**src/rtl/alu_ctrl_seq.sv**
```systemverilog
// alu_ctrl_seq: registered MIPS ALU control decoder with an iterative shift-add multiplier
module alu_ctrl_seq #(
  parameter int WIDTH = 32,
  parameter int BITS_PER_CYCLE = 1
) (
  input  logic             Clk,
  input  logic             Reset,
  input  logic             InValid,
  input  logic [5:0]       OpCode,
  input  logic [5:0]       Function,
  input  logic [WIDTH-1:0] A,
  input  logic [WIDTH-1:0] B,
  input  logic             Flush,
  output logic [3:0]       ALUControl,
  output logic             OutValid,
  output logic             IsMul,
  output logic [WIDTH-1:0] MulResult,
  output logic             Stall
);
  localparam int N = WIDTH / BITS_PER_CYCLE;
  localparam int CW = $clog2(N + 1);
  typedef enum logic [1:0] {IDLE, MUL_RUN, MUL_DONE} state_t;
  state_t state;
  logic [WIDTH-1:0] mcand, mplier, acc, acc_next;
  logic [CW-1:0] cnt;
  logic [3:0] dec;
  logic is_mul_op, accept;
  assign is_mul_op = OpCode == 6'b011100;
  assign accept = state != MUL_RUN && InValid && !Flush;
  assign Stall = state == MUL_RUN || (accept && is_mul_op);
  assign acc_next = acc + mcand * WIDTH'(mplier[BITS_PER_CYCLE-1:0]);
  always_comb begin
    dec = 4'd0;
    if (OpCode == 6'b000000)
      case (Function)
        6'b000000: dec = 4'd6;
        6'b000010: dec = 4'd7;
        6'b101010: dec = 4'd9;
        6'b100101: dec = 4'd3;
        6'b100111: dec = 4'd4;
        6'b100110: dec = 4'd5;
        6'b100010: dec = 4'd1;
        6'b100100: dec = 4'd2;
        default:   dec = 4'd0;
      endcase
    else
      case (OpCode)
        6'b011100: dec = 4'd8;
        6'b001100: dec = 4'd2;
        6'b001101: dec = 4'd3;
        6'b001110: dec = 4'd5;
        6'b001010: dec = 4'd9;
        default:   dec = 4'd0;
      endcase
  end
  always_ff @(posedge Clk) begin
    OutValid <= 1'b0;
    IsMul <= 1'b0;
    if (Reset) begin
      state <= IDLE;
      ALUControl <= '0;
      MulResult <= '0;
      mcand <= '0;
      mplier <= '0;
      acc <= '0;
      cnt <= '0;
    end else if (state == MUL_RUN) begin
      if (Flush)
        state <= IDLE;
      else begin
        acc <= acc_next;
        mcand <= mcand << BITS_PER_CYCLE;
        mplier <= mplier >> BITS_PER_CYCLE;
        cnt <= cnt - CW'(1);
        if (cnt == CW'(1)) begin
          state <= MUL_DONE;
          OutValid <= 1'b1;
          IsMul <= 1'b1;
          MulResult <= acc_next;
        end
      end
    end else begin
      state <= IDLE;
      if (accept) begin
        ALUControl <= dec;
        if (is_mul_op) begin
          state <= MUL_RUN;
          mcand <= A;
          mplier <= B;
          acc <= '0;
          cnt <= CW'(N);
        end else
          OutValid <= 1'b1;
      end
    end
  end
endmodule

```
**config.mk**
```make
export PLATFORM = ihp-sg13g2
export DESIGN_NAME = alu_ctrl_seq
export DESIGN_NICKNAME = d
export VERILOG_FILES = /design/src/rtl/alu_ctrl_seq.sv
export SDC_FILE = /design/constraint.sdc
export NUM_CORES = 1
export LEC_CHECK = 0
export ABC_AREA = 1
export BUFFER_PORTS_ARGS = -buffer_cell sg13g2_buf_2
export CAP_MARGIN = 25
export CELL_PAD_IN_SITES_DETAIL_PLACEMENT = 1
export CELL_PAD_IN_SITES_GLOBAL_PLACEMENT = 1
export CORE_MARGIN = 20
export CORE_UTILIZATION = 41
export DETAILED_ROUTE_END_ITERATION = 10
export GPL_TIMING_DRIVEN = 0
export PLACE_DENSITY_LB_ADDON = 0.1
export SYNTH_ARGS = -nofsm -noshare
export SYNTH_HDL_FRONTEND = slang
export SYNTH_SLANG_ARGS = --single-unit
```
**constraint.sdc**
```tcl
create_clock -name Clk -period 2.15 [get_ports Clk]
set_input_delay 0.215 -clock Clk [delete_from_list [all_inputs] [get_ports Clk]]
set_output_delay 0.215 -clock Clk [all_outputs]
set_load 0.01 [all_outputs]
```
==> qor.txt, run 1 <==
=================================================================================
Detail Placement HPWL                                                    30000 µm
Number of vias after detailed routing                                        8407
Overall global routing resource usage                                       0.119
Power per cell area                                                    356 mW/mm²
Post-layout instance area                                              0.0197 mm²
Std cell rows                                                                  48
RePlAce Congestion                                                          0.531
Kind of launch point of the worst setup path                             register
Post-place instance area                                               0.0168 mm²
Filler cells                                                                 2372
Slew @ Worst Pin                                                           339 ps
NetSw                                                                     1160 µW
Final setup slack of the worst path                                       -652 ps
Post-synthesis sequential area ratio                                        0.489
Pins Over Slew Limit                                                            0
Combinational share of power                                                0.025
Final worst path period need                                              2800 ps
Starting density of the core                                                0.422
Depth of the most critical reg-to-reg path                                     34
Total length of routed Metal4 wires                                       2420 µm
Clock root buffer                                                           buf_8
Core region area                                                       0.0337 mm²
Top cell type's share of synthesized area                                   0.489
Largest fanout on the critical path                                             3
Avg WL per Cell                                                           29.6 µm
First-pass GRT wire length                                               68800 µm
Clk Latency, worst-skew pair                                               380 ps
Top cell type by total area after synthesis                              dfrbpq_1
Switching share of total power                                              0.165
Clk_skew                                                                  13.1 ps
Fraction of layout cells with a size suffix above 1                         0.207
Headroom to the max-slew limit                                              0.865
Pint                                                                      5880 µW
Die Width                                                                  226 µm
Antenna violations before repair                                                0
Main area contributors after synthesis                               dfrbpq_1, a21oi_1, nand2_1
# diodes                                                                        0
Bufs on Longest Clock Path                                                      3
Top achievable clock speed                                                357 MHz
Layout Area Growth over Synthesis                                           38.7%
Die footprint                                                          0.0512 mm²
Vert. Die Dim                                                              226 µm
Wire length on Metal2                                                    23100 µm
DR DRC count                                                                    0
Largest net degree at the start of global routing                              17
Tap cells                                                                       0
Crit-path most repeated cell                                              nand2_2
Critical Path Sink Type                                                  register
Static leakage                                                           0.830 µW
Detailed-route vias per instance                                             5.67
Area of the multi-input gates                                         0.00663 mm²
Count of synthesis-stage warnings from yosys                                    1
Clock Sinks                                                                   142
Violated checks                                                      fanout limit, setup timing
Congestion Overflow GR                                                          0
Endpoints failing setup                                                        32
Max-capacitance violation count                                                 0
Violation count after the first detailed-route iteration                      411
# IOs                                                                         119
Highest cell delay on the worst timing path                                220 ps
Clock tree from TritonCTS                                                    done
Reg power frac                                                              0.510
Layout Cells excl Fill                                                       1483
Register clock-pin slew on the reported worst setup and hold paths          30 ps
Clk network pwr share                                                       0.465
Post-Synthesis Cells                                                          986
VDD IR-drop max                                                           7530 µV
CTS H-tree depth                                                                5
Antenna Violating Nets Remaining                                                0
Footprint of the flip-flops and latches                               0.00696 mm²
Final worst-path cycle share                                                 1.30
Crit path DAT                                                             3040 ps
Setup repair after global routing missed its margin                           yes
Tightest Hold Check Type                                             input port to register
Outcome                                                              complete, but fails checks
Per-instance average area after synthesis                                14.4 µm²
Setup CP Type                                                        register to register
Flip-flop and latch count after synthesis                                     142
DRT Wirelength                                                           43800 µm
Worst Hold Depth                                                                3
Critical path data required time                                          2390 ps
Overall power of the completed layout                                     7040 µW
Final #Nets                                                                  1551
Initial DRT Pass Iterations                                                     4
Distinct cell type count after synthesis                                       30
Critical path's slowest cell                                             dfrbpq_2
Number of hold violations in the final report                                   0
Worst-case hold slack                                                     33.6 ps
Number of max-fanout violations in the final report                             1
CTS Buf Count                                                                  49
Via count of the first global-routing pass                                   9352
Inst Count DP                                                                1303
Metal3 wire len                                                          18300 µm
Port buffer count                                                             117
Synthesized area                                                       0.0142 mm²
=================================================================================
## placed cells by master (no fill, tap or decap), types with 3 or more instances in the layout
cell type / netlist / final
a21o_1: 4 / 4
a21oi_1: 192 / 170
a21oi_2: 1 / 23
a22oi_1: 38 / 38
and2_2: 0 / 3
and3_1: 5 / 5
buf_1: 57 / 205
buf_16: 0 / 18
buf_2: 1 / 134
buf_8: 1 / 43
dfrbpq_1: 142 / 141
inv_1: 84 / 95
nand2_1: 114 / 91
nand2_2: 39 / 62
nand2b_1: 40 / 38
nand3_1: 25 / 25
nor2_1: 73 / 68
nor2_2: 0 / 5
nor2b_1: 12 / 10
nor2b_2: 2 / 4
nor3_1: 25 / 19
nor3_2: 0 / 6
o21ai_1: 89 / 89
tiehi: 1 / 142
xnor2_1: 11 / 11
xor2_1: 17 / 17
## routing by layer
metal,track usage,vias up,share of wire
Metal1,-,4264,-
Metal2,0.303,3902,0.53
Metal3,0.170,239,0.42
Metal4,0.0208,2,0.055
Metal5,0,-,0.000068
## path summary, 6_finish.rpt
kind | from | end | slack [ps]
max | mplier[0] | acc[30] | -650
max reg2reg | mplier[0] | acc[30] | -650
min reg2reg | MulResult[0] | MulResult[0] | 300
min | A[0] | mcand[0] | 30
## stage by stage
stage	setup TNS (ps)	utilization	setup slack (ps)
finish	-11310	0.586	-652
global route	-18290	0.586	-899
CTS	-11190	0.595	-458
detailed placement	-20410	0.497	-836
global placement	-6530	0.484	-407
floorplan	-219	-	-38.2
## sequential cells by signal, indices dropped and copies added (netlist names)
register	count
mcand	32
acc	32
mplier	32
MulResult	32
IsMul	1
state	2
OutValid	1
ALUControl	4
cnt	6
## critical path: cells and delay by family (launching register included)
family / cells / cell delay, ps
buf+inv: 2 / 200
simple gates: 29 / 1980
compound gates: 3 / 280
flops: 1 / 220
## layout make-up
cell class | instances | area share
Buffer | 60 | 0.0239
Inverter | 85 | 0.0245
Sequential cell | 142 | 0.352
Multi-Input combinational cell | 698 | 0.336
Clock inverter | 14 | 0.00386
Timing Repair Buffer | 293 | 0.131
Tie cell | 142 | 0.0522
Clock buffer | 49 | 0.0762
## logic make-up (layout without fill, tap and decap cells)
group,after synthesis,in the layout,share of synthesized area
and+or+nand+nor,345,345,0.203
other,1,142,0.000510
buffers and inverters,145,501,0.0653
DFF,142,142,0.489
AOI/OAI and AO/OA,325,325,0.214
xor gates and xnor gates,28,28,0.0285
## Yosys cell counts
master	number
nor2b_2	2
xnor2_1	11
buf_1	57
nor2_1	73
xor2_1	17
nor2b_1	12
buf_8	1
tiehi	1
nand4_1	2
and2_1	5
a22oi_1	38
nand2b_1	40
or2_1	1
nor4_1	1
o21ai_1	89
dfrbpq_1	142
buf_4	1
inv_1	84
nand2_2	39
nand3_1	25
and3_1	5
a21oi_1	192
a21oi_2	1
nand3b_1	1
inv_4	1
a21o_1	4
buf_2	1
nand2_1	114
a221oi_1	1
nor3_1	25
## power by group through the flow
stage	registers [µW]	clock network [µW]	logic, µW
6_report	3590	3270	175
3_5_place_dp	3620	0	163
2_1_floorplan	3620	0	72.7
4_1_cts	3590	3250	164
5_1_grt	3590	3430	196
3_3_place_gp	3620	0	152
## timing repair
item / 4_1_cts / 5_1_grt
pin swaps: 23 / 32
endpoints found under the setup margin: 81 / 73
hold buffers: 0 / 0
resized for setup: 68 / 48
setup buffers: 198 / 41
Power figures use the tool's default switching activity.
==> run 2, diff against run 1 <==
SKIP_CTS_REPAIR_TIMING = 1   (was unset)
==> run 2 against run 1 <==
The flow still finishes with violations (fanout limit, setup timing). Combinational power fell by 4%. Hold slack worse by 0.51 ps. Clock power shrank 1%.
==> qor.txt, run 2 (synthesized netlist as in run 1, its figures left out) <==
=================================================================================
Total length of routed Metal4 wires                                        912 µm   -62%
Combinational share of power                                                0.024   about the same
Overall global routing resource usage                                      0.0971   -0.0220
Headroom to the max-slew limit                                              0.870   +0.00476
Leading cell type in the layout, fill and taps excluded                   a21oi_1
Vert. Die Dim                                                              226 µm   unchanged
Die Width                                                                  226 µm   unchanged
Number of max-fanout violations in the final report                             1   unchanged
Worst-case hold slack                                                     33.1 ps   -0.514 ps
Largest net degree at the start of global routing                              17   unchanged
Via count of the first global-routing pass                                   8189   -12%
Critical path's slowest cell                                               nor3_1
Final setup slack of the worst path                                       -568 ps   +84.0 ps
Clk_skew                                                                  7.16 ps   -5.93 ps
Pins Over Slew Limit                                                            0   unchanged
Number of vias after detailed routing                                        7697   -8.4%
Bufs on Longest Clock Path                                                      3   unchanged
Outcome                                                              complete, but fails checks
CTS H-tree depth                                                                5   unchanged
Tightest Hold Check Type                                             input port to register
Detail Placement HPWL                                                    30000 µm   unchanged
Kind of launch point of the worst setup path                             register
DR DRC count                                                                    0   unchanged
Worst setup slack after placement                                         -836 ps   unchanged
Final worst path period need                                              2720 ps   -84.0 ps
Critical Path Sink Type                                                  register
Layout Area Growth over Synthesis                                           32.6%
# IOs                                                                         119   unchanged
Register clock-pin slew on the reported worst setup and hold paths          30 ps   about the same
Tap cells                                                                       0   unchanged
Violation count after the first detailed-route iteration                      287   -30%
Antenna Violating Nets Remaining                                                0   unchanged
Reg power frac                                                              0.514   +0.004
Initial DRT Pass Iterations                                                     4   unchanged
Critical path data required time                                          2390 ps   about the same
Congestion Overflow GR                                                          0   unchanged
RePlAce Congestion                                                          0.531   unchanged
Top achievable clock speed                                                368 MHz   +3.1%
Clock tree from TritonCTS                                                    done
DRT Wirelength                                                           38300 µm   -13%
Violated checks                                                      fanout limit, setup timing
Port buffer count                                                             117   unchanged
Fraction of layout cells with a size suffix above 1                         0.186   -0.0214
Crit path DAT                                                             2960 ps   -80 ps
First-pass GRT wire length                                               56800 µm   -17%
Avg WL per Cell                                                           27.2 µm   -7.9%
Die footprint                                                          0.0512 mm²   unchanged
Static leakage                                                           0.886 µW   +6.7%
Max-capacitance violation count                                                 0   unchanged
Std cell rows                                                                  48   unchanged
Clock Sinks                                                                   142   unchanged
Power per cell area                                                    370 mW/mm²   +3.8%
CTS Buf Count                                                                  49   unchanged
Wire length on Metal2                                                    20200 µm   -12%
Largest fanout on the critical path                                             6   +3
Pint                                                                      5870 µW   about the same
Most frequent cells in the layout                                    a21oi_1, tiehi, dfrbpq_1, buf_1, buf_2
Antenna violations before repair                                                0   unchanged
NetSw                                                                     1110 µW   -4.3%
Layout Cells excl Fill                                                       1406   -5.2%
Slew @ Worst Pin                                                           327 ps   -11.9 ps
VDD IR-drop max                                                          10300 µV   +37%
Overall power of the completed layout                                     6990 µW   -0.73%
Starting density of the core                                                0.422   unchanged
Switching share of total power                                              0.159   -0.00599
Clk Latency, worst-skew pair                                               370 ps   about the same
Highest cell delay on the worst timing path                                260 ps   +40 ps
Number of hold violations in the final report                                   0   unchanged
Final #Nets                                                                  1474   -5.0%
Metal3 wire len                                                          17100 µm   -6.5%
Crit-path most repeated cell                                              nand2_2
Core region area                                                       0.0337 mm²   unchanged
Final worst-path cycle share                                                 1.26   -0.0391
Clock root buffer                                                           buf_8
Setup TNS                                                                -9460 ps   +1860 ps
# diodes                                                                        0   unchanged
Inst Count DP                                                                1303   unchanged
Endpoints failing setup                                                        29   -9.4%
Setup CP Type                                                        register to register
Detailed-route vias per instance                                             5.47   -3.4%
Clk network pwr share                                                       0.462   -0.003
Setup repair after global routing missed its margin                           yes
=================================================================================
[run 2: cell types whose count changed in the layout (fill, tap and decap cells not counted), moves of 7 or more]
cell	change
buf_1	-64
buf_8	-8
nand2_1	+7
nand2_2	-7
a21oi_1	+11
a21oi_2	-11
[run 2: layout make-up]
| cell class | instances | area, µm² |
|---|---|---|
| fillers | 2378 | 14800 |
| flip-flops and latches | 142 | 6960 |
| multi-input cells | 698 | 6480 |
| repair buffers | 216 | 1890 |
| clock buffers | 49 | 1500 |
| tie cells | 142 | 1030 |
| inverters | 85 | 479 |
| plain buffers | 60 | 470 |
| clock inverters | 14 | 76.2 |
[run 2: layer usage]
metal,vias to the layer above,share of wire,track usage
Metal2,3444,0.53,0.238
Metal1,4119,-,-
Metal4,0,0.024,0.000514
Metal3,134,0.45,0.158
Metal5,-,0,0
[run 2: per-stage QoR]
stage | cell area [µm²] | util
6_report | 18900 | 0.560
4_1_cts | 18300 | 0.544
3_5_place_dp | 16800 | 0.497
2_1_floorplan | 15300 | -
5_1_grt | 18900 | 0.560
3_3_place_gp | 16300 | 0.484
[run 2: worst paths after layout]
| kind | startpoint | to | slack (ps) | cells past startpoint |
|---|---|---|---|---|
| worst min register to register | MulResult[0] | MulResult[0] | 300 | 2 |
| worst max register to register | mplier[0] | acc[30] | -570 | 31 |
| worst max-delay path | mplier[0] | acc[30] | -570 | 31 |
| worst min-delay path | A[0] | mcand[0] | 30 | 3 |
[run 2: worst max-delay path: cells and delay by family (launching register included)]
kind                   cells  cell delay [ps]
AND/OR/NAND/NOR           26             1970
flip-flops                 1              220
AO/OA/AOI/OAI              2              210
buffers and inverters      3              200
[run 2: power by group through the flow]
stage	Sequential [µW]	Combinational (µW)	Clock [µW]
3_3_place_gp	3620	152	0
5_1_grt	3590	190	3390
4_1_cts	3590	163	3250
6_report	3590	168	3230
2_1_floorplan	3620	72.7	0
3_5_place_dp	3620	163	0
